**src/rtl/difftest_commit_fifo_if.sv**
```systemverilog
// Commit-bundle sink / trace-drain bus for difftest_commit_fifo.
// NCPU_DIFFTEST_TSTAMP_EN adds the o_tstamp head field.
interface difftest_commit_fifo_if #(
    parameter int CONFIG_P_COMMIT_WIDTH = 1,
    parameter int CONFIG_DW             = 32,
    parameter int CONFIG_PC_W           = 30,
    parameter int CONFIG_INSN_DW        = 32,
    parameter int CONFIG_LRF_AW         = 5
);
    localparam int CW = 1 << CONFIG_P_COMMIT_WIDTH;

    // Commit side (cannot stall)
    logic [CW-1:0]                  i_valid;
    logic [CONFIG_PC_W*CW-1:0]      i_pc;
    logic [CONFIG_INSN_DW*CW-1:0]   i_insn;
    logic [CW-1:0]                  i_wen;
    logic [CONFIG_LRF_AW*CW-1:0]    i_wnum;
    logic [CONFIG_DW*CW-1:0]        i_wdata;
    logic                           i_excp;
    logic [7:0]                     i_excp_vect;

    // Drain side
    logic                           o_valid;
    logic                           o_ready;
    logic [CONFIG_PC_W-1:0]         o_pc;
    logic [CONFIG_INSN_DW-1:0]      o_insn;
    logic                           o_wen;
    logic [CONFIG_LRF_AW-1:0]       o_wnum;
    logic [CONFIG_DW-1:0]           o_wdata;
    logic                           o_excp;
    logic [7:0]                     o_excp_vect;
    logic [31:0]                    o_seq;
    logic                           o_overflow;
    logic [15:0]                    o_drop_cnt;
`ifdef NCPU_DIFFTEST_TSTAMP_EN
    logic [31:0]                    o_tstamp;
`endif

    modport master (
        output i_valid, i_pc, i_insn, i_wen, i_wnum, i_wdata, i_excp, i_excp_vect, o_ready,
        input  o_valid, o_pc, o_insn, o_wen, o_wnum, o_wdata, o_excp, o_excp_vect,
               o_seq, o_overflow, o_drop_cnt
`ifdef NCPU_DIFFTEST_TSTAMP_EN
        , input o_tstamp
`endif
    );

    modport slave (
        input  i_valid, i_pc, i_insn, i_wen, i_wnum, i_wdata, i_excp, i_excp_vect, o_ready,
        output o_valid, o_pc, o_insn, o_wen, o_wnum, o_wdata, o_excp, o_excp_vect,
               o_seq, o_overflow, o_drop_cnt
`ifdef NCPU_DIFFTEST_TSTAMP_EN
        , output o_tstamp
`endif
    );
endinterface

```
**src/rtl/difftest_commit_fifo.sv**
```systemverilog
// Elastic sink for the difftest commit bundle: compacts valid lanes into a circular
// buffer, drains one record per cycle (FWFT). NCPU_DIFFTEST_TSTAMP_EN adds push stamps.
module difftest_commit_fifo #(
    parameter int CONFIG_P_COMMIT_WIDTH = 1,
    parameter int CONFIG_DW             = 32,
    parameter int CONFIG_PC_W           = 30,
    parameter int CONFIG_INSN_DW        = 32,
    parameter int CONFIG_LRF_AW         = 5,
    parameter int CONFIG_P_FIFO_DEPTH   = 3
) (
    input logic                 clk,
    input logic                 rst,
    difftest_commit_fifo_if.slave io
);
    localparam int unsigned CW    = 1 << CONFIG_P_COMMIT_WIDTH;
    localparam int unsigned DEPTH = 1 << CONFIG_P_FIFO_DEPTH;
    localparam int unsigned PW    = CONFIG_P_FIFO_DEPTH;

    typedef logic [PW:0] ptr_t;

    logic [CONFIG_PC_W-1:0]    mem_pc    [DEPTH];
    logic [CONFIG_INSN_DW-1:0] mem_insn  [DEPTH];
    logic                      mem_wen   [DEPTH];
    logic [CONFIG_LRF_AW-1:0]  mem_wnum  [DEPTH];
    logic [CONFIG_DW-1:0]      mem_wdata [DEPTH];
    logic                      mem_excp  [DEPTH];
    logic [7:0]                mem_vect  [DEPTH];
`ifdef NCPU_DIFFTEST_TSTAMP_EN
    logic [31:0]               mem_ts    [DEPTH];
    logic [31:0]               cycle_cnt;
`endif

    ptr_t          wptr, rptr, count, free, n;
    logic [PW-1:0] slot [CW];
    logic [CW-1:0] lane_v;
    logic          accept, empty, pop;
    logic [PW-1:0] head_idx;
    logic [31:0]   seq;
    logic          overflow;
    logic [15:0]   drop_cnt;
    logic [16:0]   drop_sum;

    // An exception with no lane-0 commit still occupies lane 0 as a record.
    always_comb begin
        lane_v    = io.i_valid;
        lane_v[0] = io.i_valid[0] | io.i_excp;
        n         = '0;
        for (int unsigned k = 0; k < CW; k++) begin
            slot[k] = wptr[PW-1:0] + n[PW-1:0];
            n       = n + ptr_t'(lane_v[k]);
        end
    end

    // Space is judged on start-of-cycle occupancy; a same-cycle pop does not help.
    assign empty    = (wptr == rptr);
    assign count    = wptr - rptr;
    assign free     = ptr_t'(DEPTH) - count;
    assign accept   = (n <= free);
    assign pop      = !empty && io.o_ready;
    assign head_idx = rptr[PW-1:0];
    assign drop_sum = {1'b0, drop_cnt} + 17'(n);

    always_ff @(posedge clk) begin
        if (rst) begin
            wptr     <= '0;
            rptr     <= '0;
            seq      <= '0;
            overflow <= 1'b0;
            drop_cnt <= '0;
        end else begin
            if (accept) begin
                wptr <= wptr + n;
            end else begin
                overflow <= 1'b1;
                drop_cnt <= drop_sum[16] ? '1 : drop_sum[15:0];
            end
            if (pop) begin
                rptr <= rptr + ptr_t'(1);
                seq  <= seq + 32'd1;
            end
        end
    end

    always_ff @(posedge clk) begin
        for (int unsigned k = 0; k < CW; k++) begin
            if (accept && lane_v[k]) begin
                mem_pc[slot[k]]    <= io.i_pc[k*CONFIG_PC_W +: CONFIG_PC_W];
                mem_insn[slot[k]]  <= io.i_insn[k*CONFIG_INSN_DW +: CONFIG_INSN_DW];
                mem_wen[slot[k]]   <= io.i_wen[k] & io.i_valid[k];
                mem_wnum[slot[k]]  <= io.i_wnum[k*CONFIG_LRF_AW +: CONFIG_LRF_AW];
                mem_wdata[slot[k]] <= io.i_wdata[k*CONFIG_DW +: CONFIG_DW];
                mem_excp[slot[k]]  <= (k == 0) ? io.i_excp : 1'b0;
                mem_vect[slot[k]]  <= (k == 0) ? io.i_excp_vect : 8'h00;
`ifdef NCPU_DIFFTEST_TSTAMP_EN
                mem_ts[slot[k]]    <= cycle_cnt;
`endif
            end
        end
    end

`ifdef NCPU_DIFFTEST_TSTAMP_EN
    always_ff @(posedge clk) begin
        if (rst) cycle_cnt <= '0;
        else     cycle_cnt <= cycle_cnt + 32'd1;
    end

    assign io.o_tstamp = empty ? '0 : mem_ts[head_idx];
`endif

    assign io.o_valid     = !empty;
    assign io.o_pc        = empty ? '0 : mem_pc[head_idx];
    assign io.o_insn      = empty ? '0 : mem_insn[head_idx];
    assign io.o_wen       = empty ? 1'b0 : mem_wen[head_idx];
    assign io.o_wnum      = empty ? '0 : mem_wnum[head_idx];
    assign io.o_wdata     = empty ? '0 : mem_wdata[head_idx];
    assign io.o_excp      = empty ? 1'b0 : mem_excp[head_idx];
    assign io.o_excp_vect = empty ? '0 : mem_vect[head_idx];
    assign io.o_seq       = seq;
    assign io.o_overflow  = overflow;
    assign io.o_drop_cnt  = drop_cnt;
endmodule
```
**src/flat_wrapper.sv**
```systemverilog
// flat-port wrapper written by rule: the top's interface ports become plain ports
module difftest_commit_fifo_flat 
#(
    parameter int CONFIG_P_COMMIT_WIDTH = 1,
    parameter int CONFIG_DW             = 32,
    parameter int CONFIG_PC_W           = 30,
    parameter int CONFIG_INSN_DW        = 32,
    parameter int CONFIG_LRF_AW         = 5,
    parameter int CONFIG_P_FIFO_DEPTH   = 3
)
  (clk, rst, io_i_valid, io_i_pc, io_i_insn, io_i_wen, io_i_wnum, io_i_wdata, io_i_excp, io_i_excp_vect, io_o_ready, io_o_valid, io_o_pc, io_o_insn, io_o_wen, io_o_wnum, io_o_wdata, io_o_excp, io_o_excp_vect, io_o_seq, io_o_overflow, io_o_drop_cnt);
  difftest_commit_fifo_if #(.CONFIG_P_COMMIT_WIDTH(CONFIG_P_COMMIT_WIDTH), .CONFIG_DW(CONFIG_DW), .CONFIG_PC_W(CONFIG_PC_W), .CONFIG_INSN_DW(CONFIG_INSN_DW), .CONFIG_LRF_AW(CONFIG_LRF_AW)) io_i ();
  input logic clk;
  input logic rst;
  input wire logic [$bits(io_i.i_valid)-1:0] io_i_valid;
  input wire logic [$bits(io_i.i_pc)-1:0] io_i_pc;
  input wire logic [$bits(io_i.i_insn)-1:0] io_i_insn;
  input wire logic [$bits(io_i.i_wen)-1:0] io_i_wen;
  input wire logic [$bits(io_i.i_wnum)-1:0] io_i_wnum;
  input wire logic [$bits(io_i.i_wdata)-1:0] io_i_wdata;
  input wire logic [$bits(io_i.i_excp)-1:0] io_i_excp;
  input wire logic [$bits(io_i.i_excp_vect)-1:0] io_i_excp_vect;
  input wire logic [$bits(io_i.o_ready)-1:0] io_o_ready;
  output wire logic [$bits(io_i.o_valid)-1:0] io_o_valid;
  output wire logic [$bits(io_i.o_pc)-1:0] io_o_pc;
  output wire logic [$bits(io_i.o_insn)-1:0] io_o_insn;
  output wire logic [$bits(io_i.o_wen)-1:0] io_o_wen;
  output wire logic [$bits(io_i.o_wnum)-1:0] io_o_wnum;
  output wire logic [$bits(io_i.o_wdata)-1:0] io_o_wdata;
  output wire logic [$bits(io_i.o_excp)-1:0] io_o_excp;
  output wire logic [$bits(io_i.o_excp_vect)-1:0] io_o_excp_vect;
  output wire logic [$bits(io_i.o_seq)-1:0] io_o_seq;
  output wire logic [$bits(io_i.o_overflow)-1:0] io_o_overflow;
  output wire logic [$bits(io_i.o_drop_cnt)-1:0] io_o_drop_cnt;
  assign io_i.i_valid = io_i_valid;
  assign io_i.i_pc = io_i_pc;
  assign io_i.i_insn = io_i_insn;
  assign io_i.i_wen = io_i_wen;
  assign io_i.i_wnum = io_i_wnum;
  assign io_i.i_wdata = io_i_wdata;
  assign io_i.i_excp = io_i_excp;
  assign io_i.i_excp_vect = io_i_excp_vect;
  assign io_i.o_ready = io_o_ready;
  assign io_o_valid = io_i.o_valid;
  assign io_o_pc = io_i.o_pc;
  assign io_o_insn = io_i.o_insn;
  assign io_o_wen = io_i.o_wen;
  assign io_o_wnum = io_i.o_wnum;
  assign io_o_wdata = io_i.o_wdata;
  assign io_o_excp = io_i.o_excp;
  assign io_o_excp_vect = io_i.o_excp_vect;
  assign io_o_seq = io_i.o_seq;
  assign io_o_overflow = io_i.o_overflow;
  assign io_o_drop_cnt = io_i.o_drop_cnt;
  difftest_commit_fifo #(.CONFIG_P_COMMIT_WIDTH(CONFIG_P_COMMIT_WIDTH), .CONFIG_DW(CONFIG_DW), .CONFIG_PC_W(CONFIG_PC_W), .CONFIG_INSN_DW(CONFIG_INSN_DW), .CONFIG_LRF_AW(CONFIG_LRF_AW), .CONFIG_P_FIFO_DEPTH(CONFIG_P_FIFO_DEPTH)) u_core (.clk(clk), .rst(rst), .io(io_i));
endmodule
```
**config.mk**
```make
export PLATFORM = asap7
export DESIGN_NAME = difftest_commit_fifo_flat
export DESIGN_NICKNAME = d
export VERILOG_FILES = /design/src/rtl/difftest_commit_fifo_if.sv /design/src/rtl/difftest_commit_fifo.sv /design/src/flat_wrapper.sv
export SDC_FILE = /design/constraint.sdc
export NUM_CORES = 1
export LEC_CHECK = 0
export BUFFER_PORTS_ARGS = -buffer_cell BUFx3_ASAP7_75t_R
export CORE_ASPECT_RATIO = 0.9
export CORE_MARGIN = 2.5
export CORE_UTILIZATION = 40
export CORNER = BC
export DETAILED_ROUTE_END_ITERATION = 10
export PLACE_DENSITY_LB_ADDON = 0.05
export SLEW_MARGIN = 20
export SYNTH_ARGS = -nofsm -noshare
export SYNTH_HDL_FRONTEND = slang
export SYNTH_SLANG_ARGS = --single-unit
```
**constraint.sdc**
```tcl
# times in ps, capacitances in fF
create_clock -name clk -period 420 [get_ports clk]
set_clock_uncertainty 5 [all_clocks]
set_input_delay 84 -clock clk [delete_from_list [all_inputs] [get_ports clk]]
set_output_delay 84 -clock clk [all_outputs]
set_load 0.5 [all_outputs]
```
==> results of run 1 <==
sequential cells by signal, indices dropped and copies added (netlist names), 8 cells and up, named ones only:
name / count
u_core.mem_pc: 240
u_core.mem_vect: 64
u_core.mem_insn: 256
u_core.mem_excp: 8
u_core.mem_wen: 8
u_core.io.o_seq: 32
u_core.mem_wdata: 256
u_core.mem_wnum: 40
u_core.io.o_drop_cnt: 16
cell type report:
cell class / count / area, um2 / share of cell area, %
Clock inverter: 6 / 0.481 / 0.0595
Tap cell: 378 / 11.0 / 1.36
Multi-Input combinational cell: 3639 / 392 / 48.5
Inverter: 927 / 40.8 / 5.05
Timing Repair Buffer: 619 / 63.0 / 7.79
Sequential cell: 932 / 272 / 33.6
Clock buffer: 90 / 29.1 / 3.60
Yosys cell counts (all sizes together):
cell      n  area, um2
OR2       8      0.700
XOR2      4      0.642
INV     927       40.6
AOI21     3      0.350
OR5      10       1.17
OA22    203       29.6
OAI21    31       3.62
AND4      7      0.714
OR3     302       26.4
BUF     629       47.8
AND2     33       3.00
XNOR2    23       3.69
MAJ       1      0.131
AOI211    3      0.525
AND5      4      0.467
OR4      20       2.04
AND3    943       82.5
NAND2   464       40.6
FA        3      0.612
NOR3      2      0.321
DFFHQN  932        272
AO21     19       1.68
OA21    425       43.4
OA31      1      0.219
NOR2     19       1.84
AO31      1      0.233
OA211   513       59.8
AO221   597       87.0
per-layer routing:
layer | share of wire (%) | wire, um | GRT usage, %
M5 | 3.0 | 768 | 2.35
M2 | 39 | 10100 | 30.7
M3 | 46 | 11900 | 24.5
M6 | 0.019 | 5 | 0
M4 | 12 | 2980 | 3.37
M7 | 0.019 | 5 | 0
cell families after synthesis:
kind of cell	count (synthesis)	synth area share, %
and+or+nand+nor	1812	21.3
AOI/OAI and AO/OA	1796	30.1
buffers and inverters	1556	11.8
DFF	932	36.2
xor gates and xnor gates	27	0.576
adders and majority gates	4	0.0989
power breakdown:
| group | internal (mW) | switching (mW) | total (mW) |
|---|---|---|---|
| Combinational | 5.96 | 5.84 | 11.8 |
| Sequential | 6.42 | 0.799 | 7.22 |
| Clock | 2.05 | 1.30 | 3.35 |
| Total | 14.4 | 7.94 | 22.4 |
worst reg2reg max path: cells and delay by family, from the launching register on:
family	cells	stage delay, ps
xor+xnor	1	28
fa+ha+maj	1	25
flops	1	52
buf+inv	3	97
simple gates	2	70
compound gates	4	135
repair_timing:
| item | 4_1_cts | 5_1_grt |
|---|---|---|
| setup buffers | 8 | 4 |
| endpoints found under the setup margin | 93 | 25 |
| pin swaps | 1 | 6 |
| gates cloned | 0 | 1 |
| gates resized for setup | 12 | 9 |
placed cells by master, fill, tap and decap left out, types with 31 or more instances in the layout:
cell type and count:
OA211x2_ASAP7_75t_R 513, AND3x1_ASAP7_75t_R 936, BUFx24_ASAP7_75t_R 58, OAI21x1_ASAP7_75t_R 31, BUFx6f_ASAP7_75t_R 97, OR3x1_ASAP7_75t_R 302
AO221x1_ASAP7_75t_R 597, OA22x2_ASAP7_75t_R 203, BUFx3_ASAP7_75t_R 507, OA21x2_ASAP7_75t_R 425, INVx1_ASAP7_75t_R 921, DFFHQNx1_ASAP7_75t_R 928
NAND2x1_ASAP7_75t_R 460
worst min-delay path by stage:
stage	from	to	slack [ps]	cells past startpoint
after CTS	rst	u_core.io.o_seq[16]$_SDFFE_PP0P_	1	2
after floorplan	u_core.io.o_seq[16]$_SDFFE_PP0P_	u_core.io.o_seq[16]$_SDFFE_PP0P_	38	1
after detailed placement	u_core.io.o_seq[16]$_SDFFE_PP0P_	u_core.io.o_seq[16]$_SDFFE_PP0P_	41	1
final	rst	u_core.io.o_seq[16]$_SDFFE_PP0P_	18	2
after global placement	u_core.io.o_drop_cnt[7]$_SDFFE_PP0N_	u_core.io.o_drop_cnt[7]$_SDFFE_PP0N_	41	1
after global routing	io_i_insn[58]	u_core.mem_insn[2][26]$_DFFE_PP_	11	2
stage by stage:
stage | setup TNS [ps] | cell area, um2
final | 0 | 809
after global routing | -16.4 | 809
after CTS | 0 | 807
after detailed placement | 0 | 776
after global placement | 0 | 776
after floorplan | 0 | 752
==> impl_summary.txt, run 1 <==
----------------------------------------------------
[Setup path]
  Cell occurring most often along the worst timing path ... OA21x2_ASAP7_75t_R
  Worst-case reg-to-reg path depth ... 11
  Kind of critical path ... register to register
  Crit path launch type ... register
  Cell family contributing the most delay on the critical path ... compound AO/OA/AOI/OAI gates
  Cell with the biggest individual delay on the critical path ... OR4x2_ASAP7_75t_R
  Data required time at the worst endpoint ... 483 ps
  CP startpoint ... u_core.rptr[1]$_SDFFE_PP0P_
  Critical path cell sequence ... XOR2x2 > AO21x2 > FAx1 > INVx1 > AND3x1 > OA21x2 > OR4x2 > BUFx6f > BUFx24 > OA21x2 > OA22x2
  Capture point of the critical path ... u_core.mem_pc[0][19]$_DFFE_PP_
  WP buf/inv ... 3
  End of the worst register-to-register path ... u_core.mem_pc[0][19]$_DFFE_PP_
  CP Depth ... 11
  Origin of the critical flop-to-flop path ... u_core.rptr[1]$_SDFFE_PP0P_
  Nature of the critical path endpoint ... register
  Worst reg2reg setup slack ... 2 ps
  CP Max Fanout ... 84
  Critical path data arrival time ... 482 ps
  CP peak stage delay ... 53 ps

[Final layout]
  Number of standard cells in the final layout excluding fillers ... 6591
  Number of inserted filler cells in the final layout ... 9252
  Layout overhead on the synthesized area ... 7.60%
  Number of nets in the layout ... 6388
  Final core area utilization ... 43.5%
  Number of antenna cells inserted ... 0
  Fraction of final layout cells with drive strength greater than 1 ... 31.5%

[CTS]
  Maximum root-to-sink buffer count ... 3
  Count of hold buffers inserted by post-cts repair ... 0
  Inserted Clock Buffers ... 52
  Number of levels in the clock H-tree ... 2
  TritonCTS clock tree ... built
  Root Buffer ... BUFx16f_ASAP7_75t_R
  Clock transition at the registers of the reported paths ... 15 ps
  Insertion delay to the later sink of the worst-skew pair ... 76 ps
  Sink count of the clock tree ... 932

[Detailed routing]
  Detailed Route WL ... 25800 um
  Count of nets left with antenna violations after detail routing ... 0
  DRC violations left ... 0
  Drt pass-1 iters ... 5
  Initial drt markers ... 2405
  Vias after detailed routing ... 62100
  Detailed-route vias per instance ... 9.43
  Detailed-route wire length per cell ... 3.91 um

[Timing]
  Max-slew violation total from the final report ... 0
  Timing-limited maximum frequency ... 2390 MHz
  Minimum period implied by the final worst setup slack ... 418 ps
  Final Hold Viols ... 0
  RSZ-0062 raised after global routing ... true
  Setup violations, final ... 0
  Headroom to the max-slew limit ... 22.6%
  Minimum setup slack in the final design ... 1.82 ps
  Hold slack final ... 17.7 ps
  Portion of the clock cycle consumed by the worst path in the final layout ... 99.6%
  Slew of the pin with the lowest slew margin ... 248 ps

[Floorplanning]
  Chip Height ... 46.1 um
  Die width ... 50.7 um
  Effective utilization at floorplan ... 40.4%
  Die ar. ... 2340 um2
  Top-level I/O count ... 373
  Number of rows created at floorplan ... 151
  Core area ... 1860 um2

[Logic synthesis]
  Sequential share of the synthesized area ... 36.2%
  Net count of the mapped netlist ... 6344
  Post-synthesis register bit count ... 932
  Average footprint of a synthesized cell ... 0.123 um2
  Number of standard cells after synthesis ... 6127
  Count of cell types in the netlist ... 35
  Cell area after synthesis ... 752 um2
  Synth Warn # ... 1

[Power]
  Leakage component of the power ... 517 nW
  Maximum vdd drop ... 9.69 mV
  Tot Pwr ... 22.4 mW
  Cell area power density ... 27700 nW/um2

[Placement]
  Port bufs ... 372
  Detail Placement HPWL ... 15300 um
  Worst-case setup slack after placement ... 32.8 ps
  Weighted congestion reported at the end of routability-driven placement ... 0.564
  Placed insts ... 6480

[Job]
  Max cap viols ... 0

[Global routing]
  Total grt overflow ... 0
  Gr usage total ... 12.5%
  Via count of the first global-routing pass ... 52500
  First-pass GRT wire length ... 35700 um
  Largest net degree at the start of global routing ... 109

[Worst hold path]
  Type of the most critical hold path ... input port to register

[Status]
  Run status ... finished clean

----------------------------------------------------
Power figures use the tool's default switching activity.
==> inputs of run 2 (changes only) <==
CORE_UTILIZATION = 62   (was 40)
clock period = 415 ps   (was 420 ps; I/O delays follow)
==> impl_summary.txt, run 2 (synthesis gave the netlist of run 1 again) <==
----------------------------------------------------
[Timing]
  Portion of the clock cycle consumed by the worst path in the final layout ... 103%
  Hold slack final ... 12.7 ps (-4.96 ps)
  Final Hold Viols ... 0 (unchanged)
  Slew of the pin with the lowest slew margin ... 210 ps (-37.9 ps)
  Headroom to the max-slew limit ... 34.5% (+12 points)
  Minimum setup slack in the final design ... -12.7 ps (-14.5 ps)
  RSZ-0062 raised after global routing ... true
  Setup violations, final ... 5 (+5)
  Timing-limited maximum frequency ... 2340 MHz
  Minimum period implied by the final worst setup slack ... 428 ps
  Max-slew violation total from the final report ... 0 (unchanged)

[Global routing]
  Global-route track usage on M3 ... 32.0% (+7.5 points)
  Total grt overflow ... 0 (unchanged)
  GRT M4 Usage ... 4.24% (+0.87 points)
  First-pass GRT wire length ... 31900 um (-11%)
  Gr usage total ... 15.8% (+3.2 points)
  M2 layer usage reported by global route ... 36.4% (+5.7 points)
  Most congested layer reported by global routing ... M2
  Largest net degree at the start of global routing ... 121 (+11%)
  Via count of the first global-routing pass ... 53200 (+1.5%)

[Final layout]
  Number of inserted filler cells in the final layout ... 6381 (-31%)
  Fraction of final layout cells with drive strength greater than 1 ... 30.9% (-0.63 points)
  Final core area utilization ... 66.2% (+23 points)
  Commonest non-fill, non-tap cell in the layout ... AND3x1_ASAP7_75t_R
  Number of antenna cells inserted ... 0 (unchanged)
  Multi-input gate area in the final layout ... 392 um2 (-0.15%)
  Commonest non-fill, non-tap cells in the layout ... 937 x AND3x1_ASAP7_75t_R, 928 x DFFHQNx1_ASAP7_75t_R, 921 x INVx1_ASAP7_75t_R
  Layout overhead on the synthesized area ... 5.30%
  Storage cell area ... 272 um2 (unchanged)
  Number of nets in the layout ... 6339 (-0.77%)

[CTS]
  Inserted Clock Buffers ... 48 (-7.7%)
  TritonCTS clock tree ... built
  Maximum root-to-sink buffer count ... 3 (unchanged)
  Insertion delay to the later sink of the worst-skew pair ... 84 ps (+8 ps)
  Clock transition at the registers of the reported paths ... 21 ps (+6 ps)
  Sink count of the clock tree ... 932 (unchanged)
  Root Buffer ... BUFx8_ASAP7_75t_R
  Number of levels in the clock H-tree ... 2 (unchanged)

[Status]
  Violated checks ... negative setup slack
  Run status ... finished with violations

[Placement]
  Detail Placement HPWL ... 13100 um (-15%)
  Weighted congestion reported at the end of routability-driven placement ... 0.578 (+2.4%)
  Port bufs ... 372 (unchanged)

[Detailed routing]
  Initial drt markers ... 2557 (+6.3%)
  Drt pass-1 iters ... 5 (unchanged)
  Detailed Route WL ... 22200 um (-14%)
  Count of nets left with antenna violations after detail routing ... 0 (unchanged)
  Detailed-route wire length per cell ... 3.44 um (-12%)
  Vias after detailed routing ... 62400 (+0.43%)
  DRC violations left ... 0 (unchanged)
  Detailed-route vias per instance ... 9.66 (+2.5%)

[Worst hold path]
  Type of the most critical hold path ... input port to register

[Floorplanning]
  Effective utilization at floorplan ... 62.8% (+22 points)
  Die ar. ... 1590 um2 (-32%)
  Die width ... 41.7 um (-18%)
  Chip Height ... 38.0 um (-18%)
  Core area ... 1200 um2 (-36%)
  Top-level I/O count ... 373 (unchanged)
  Number of rows created at floorplan ... 121 (-20%)

[Setup path]
  CP Max Fanout ... 79 (-6.0%)
  Critical path data arrival time ... 340 ps (-142 ps)
  Kind of critical path ... register to output pin
  Nature of the critical path endpoint ... output pin
  Crit path launch type ... register
  Data required time at the worst endpoint ... 327 ps (-156 ps)

[Job]
  Max cap viols ... 0 (unchanged)

[Power]
  Cell area power density ... 27200 nW/um2 (-1.5%)
  Maximum vdd drop ... 12.0 mV (+24%)
  Leakage component of the power ... 497 nW (-3.8%)

----------------------------------------------------
-- run 2: changes by cell type in the layout (fill, tap and decap cells not counted), moves of 3 or more --
cell	delta
AND3x2_ASAP7_75t_R	+4
AND3x4_ASAP7_75t_R	-5
BUFx12_ASAP7_75t_R	-3
BUFx16f_ASAP7_75t_R	+38
BUFx24_ASAP7_75t_R	-51
BUFx3_ASAP7_75t_R	-32
BUFx4f_ASAP7_75t_R	-9
BUFx6f_ASAP7_75t_R	-8
BUFx8_ASAP7_75t_R	+7
INVx3_ASAP7_75t_R	+3
INVx5_ASAP7_75t_R	+3
-- run 2: critical path, stage by stage (launching register included) --
cell	delay, ps
DFFHQNx3_ASAP7_75t_R	56
BUFx6f_ASAP7_75t_R	20
BUFx6f_ASAP7_75t_R	25
OA211x2_ASAP7_75t_R	54
OR3x1_ASAP7_75t_R	21
AND3x1_ASAP7_75t_R	14
BUFx3_ASAP7_75t_R	12
-- run 2: metal layers --
metal,vias to the layer above,wire length (um)
M2,33000,6780
M5,23,994
M1,21900,-
M4,730,3940
M7,-,2
M3,6737,10500
M6,2,12
-- run 2: what timing repair did --
| action | CTS | global route |
|---|---|---|
| hold endpoints to repair | 1 | 0 |
| resized for setup | 4 | 8 |
| setup buffers | 4 | 3 |
| pin swaps | 0 | 6 |
| hold buffers | 1 | 0 |
| cloned | 0 | 2 |
| setup endpoints to repair | 97 | 58 |
-- run 2: layout make-up --
class / count / area share, %
Clock buffer: 76 / 2.52
Sequential cell: 932 / 34.4
Clock inverter: 10 / 0.127
Timing Repair Buffer: 574 / 7.21
Tap cell: 303 / 1.12
Multi-Input combinational cell: 3639 / 49.5
Inverter: 927 / 5.16
-- run 2: worst paths after layout --
kind	to	depth (start not counted)	slack, ps	startpoint
hold / removal	u_core.mem_wdata[0][15]$_DFFE_PP_	2	13	io_i_wdata[47]
setup reg to reg	u_core.mem_wdata[0][21]$_DFFE_PP_	10	22	u_core.rptr[1]$_SDFFE_PP0P_
setup / recovery	io_o_pc[17]	6	-13	register
hold reg to reg	u_core.io.o_drop_cnt[8]$_SDFFE_PP0N_	1	41	u_core.io.o_drop_cnt[8]$_SDFFE_PP0N_
-- run 2: metrics by stage --
step	TNS (ps)	setup WS, ps	instances	power [mW]	cell area [um2]
final	-43.3	-12.7	6461	21.6	791
after global routing	-5.98	-2.51	6461	22.1	791
after CTS	0	2.97	6456	21.4	790
after detailed placement	0	41.9	6365	18.9	769
after global placement	0	39.7	6365	18.8	769
after floorplan	0	92.6	6127	16.9	752
-- run 2: power by group --
part / switching (mW) / internal (mW) / leakage, nW / total, mW
combinational: 5.72 / 5.91 / 330 / 11.6
sequential: 0.816 / 6.49 / 147 / 7.31
clock: 1.25 / 1.36 / 20.2 / 2.62
==> inputs of run 3 (changes only) <==
CORE_MARGIN = 1   (was 2.5)
==> impl_summary.txt, run 3 (synthesis gave the netlist of run 1 again) <==
----------------------------------------------------
[Worst hold path]
  Hold Crit Start ... io_i_wdata[61]
  Type of the most critical hold path ... input port to register

[Final layout]
  Number of nets in the layout ... 6359 (+0.32%)
  Fraction of final layout cells with drive strength greater than 1 ... 31.1% (+0.21 points)
  Multi-input gate area in the final layout ... 392 um2 (unchanged)
  Commonest non-fill, non-tap cells in the layout ... 937 x AND3x1_ASAP7_75t_R, 928 x DFFHQNx1_ASAP7_75t_R, 921 x INVx1_ASAP7_75t_R
  Storage cell area ... 272 um2 (unchanged)
  Commonest non-fill, non-tap cell in the layout ... AND3x1_ASAP7_75t_R
  Number of antenna cells inserted ... 0 (unchanged)
  Layout overhead on the synthesized area ... 5.65%
  Number of inserted filler cells in the final layout ... 6498 (+1.8%)
  Final core area utilization ... 65.7% (-0.42 points)

[Detailed routing]
  Drt pass-1 iters ... 6 (+1)
  Count of nets left with antenna violations after detail routing ... 0 (unchanged)
  Detailed-route vias per instance ... 9.69 (+0.31%)
  Detailed-route wire length per cell ... 3.35 um (-2.5%)
  DRC violations left ... 0 (unchanged)
  Detailed Route WL ... 21700 um (-2.2%)
  Vias after detailed routing ... 62800 (+0.65%)
  Initial drt markers ... 2733 (+6.9%)

[Setup path]
  Critical path data arrival time ... 325 ps (-15 ps)
  Worst reg2reg setup slack ... 24 ps (about the same)
  Critical path cell sequence ... BUFx6f > BUFx6f > OA211x2 > OR3x1 > AND3x1 > BUFx3
  Cell occurring most often along the worst timing path ... BUFx6f_ASAP7_75t_R
  Origin of the critical flop-to-flop path ... u_core.rptr[1]$_SDFFE_PP0P_
  Cell with the biggest individual delay on the critical path ... DFFHQNx3_ASAP7_75t_R
  Kind of critical path ... register to output pin
  Nature of the critical path endpoint ... output pin
  Data required time at the worst endpoint ... 327 ps (about the same)
  Crit path launch type ... register
  CP peak stage delay ... 62 ps (+6 ps)
  CP Max Fanout ... 53 (-33%)

[CTS]
  Root Buffer ... BUFx8_ASAP7_75t_R
  Inserted Clock Buffers ... 49 (+2.1%)
  TritonCTS clock tree ... built
  Insertion delay to the later sink of the worst-skew pair ... 81 ps (-4 ps)
  Sink count of the clock tree ... 932 (unchanged)
  Number of levels in the clock H-tree ... 2 (unchanged)
  Maximum root-to-sink buffer count ... 3 (unchanged)
  Clock transition at the registers of the reported paths ... 26 ps (+6 ps)

[Timing]
  RSZ-0062 raised after global routing ... false
  Portion of the clock cycle consumed by the worst path in the final layout ... 99.5% (-3.5 points)
  Timing-limited maximum frequency ... 2420 MHz (+3.6%)
  Minimum setup slack in the final design ... 1.96 ps (+14.7 ps)
  Setup violations, final ... 0 (-5)
  Slew of the pin with the lowest slew margin ... 218 ps (+7.81 ps)
  Headroom to the max-slew limit ... 32.0% (-2.4 points)
  Max-slew violation total from the final report ... 0 (unchanged)
  Minimum period implied by the final worst setup slack ... 413 ps (-14.7 ps)
  Final Hold Viols ... 0 (unchanged)

[Global routing]
  Total grt overflow ... 0 (unchanged)
  Gr usage total ... 18.2% (+2.5 points)
  First-pass GRT wire length ... 31300 um (-1.8%)
  Via count of the first global-routing pass ... 53300 (+0.18%)
  Largest net degree at the start of global routing ... 152 (+26%)

[Floorplanning]
  Effective utilization at floorplan ... 62.2% (-0.61 points)
  Chip Height ... 35.0 um (-7.9%)
  Die width ... 38.7 um (-7.2%)
  Die ar. ... 1360 um2 (-15%)
  Top-level I/O count ... 373 (unchanged)
  Number of rows created at floorplan ... 122 (+0.83%)
  Core area ... 1210 um2 (+0.98%)

[Power]
  Part of the total power dissipated in the clock network ... 11.7% (-0.4 points)
  Switching Fraction ... 36.1% (about the same)
  Cell internal power dissipation ... 13.8 mW (+0.35%)
  Combinational share of power ... 54.4% (+0.5 points)
  Leakage component of the power ... 502 nW (+0.89%)
  Reg power frac ... 33.8% (about the same)
  Tot Pwr ... 21.6 mW (+0.31%)
  P_sw ... 7.81 mW (+0.23%)
  Cell area power density ... 27200 nW/um2 (about the same)
  Maximum vdd drop ... 12.6 mV (+4.5%)

[Job]
  Max cap viols ... 0 (unchanged)

[Status]
  Run status ... finished clean

[Placement]
  Port bufs ... 372 (unchanged)
  Weighted congestion reported at the end of routability-driven placement ... 0.580 (+0.43%)
  Worst-case setup slack after placement ... 39.1 ps (-2.86 ps)
  Detail Placement HPWL ... 12400 um (-4.8%)

----------------------------------------------------
==> run 3: changes by cell type in the layout (fill, tap and decap cells not counted), sizes merged <==
| cell | change |
|---|---|
| BUF | +22 |
| INV | -3 |
==> run 3: final cells by class <==
type                       instances  area share, %
clock buffer                      80           2.44
clock inverter                     6         0.0863
inverter                         927           5.14
multi-input combinational       3639           49.3
sequential                       932           34.2
tap                              306           1.12
timing repair buffer             592           7.61
timing repair inverter             1         0.0110
==> run 3: metal layers <==
layer / GRT usage, % / routed length, um
M2: 44.3 / 6890
M3: 36.4 / 10200
M4: 4.95 / 3910
M5: 3.43 / 676
M6: 0.137 / 25
M7: 0 / 0
==> run 3: path summary, 6_finish.rpt <==
path / depth (start not counted) / end
max: 6 / io_o_insn[8]
min: 2 / u_core.mem_wdata[4][29]$_DFFE_PP_
max reg2reg: 11 / u_core.mem_pc[4][10]$_DFFE_PP_
min reg2reg: 1 / u_core.io.o_drop_cnt[7]$_SDFFE_PP0N_
==> run 3: through the flow <==
stage	cell area, um2	std cells	setup TNS, ps	hold slack [ps]
floorplan	752	6127	0	38.0
global placement	771	6380	0	40.2
detailed placement	771	6380	0	39.8
CTS	791	6467	-0.228	2.89
global route	794	6483	0	5.30
finish	794	6483	0	10.6
==> run 3: critical path: cells and delay by family, from the launching register on <==
| family | cells | cell delay [ps] |
|---|---|---|
| AO/OA/AOI/OAI | 1 | 45 |
| buffers and inverters | 3 | 63 |
| flip-flops | 1 | 62 |
| AND/OR/NAND/NOR | 2 | 35 |
==> run 3: power groups by stage <==
stage / Clock, mW / Sequential, mW / Combinational, mW
finish: 2.53 / 7.32 / 11.8
floorplan: 0 / 7.36 / 9.53
global placement: 0 / 7.45 / 11.3
detailed placement: 0 / 7.46 / 11.4
global route: 2.61 / 7.39 / 12.2
CTS: 2.52 / 7.33 / 11.5
==> run 3: what timing repair did <==
item                       CTS  global route
gates cloned                 0             5
setup endpoints to repair   99            85
pin swaps                    0             2
gates resized for setup      8            26
setup buffers                1            11
hold buffers                 0             0
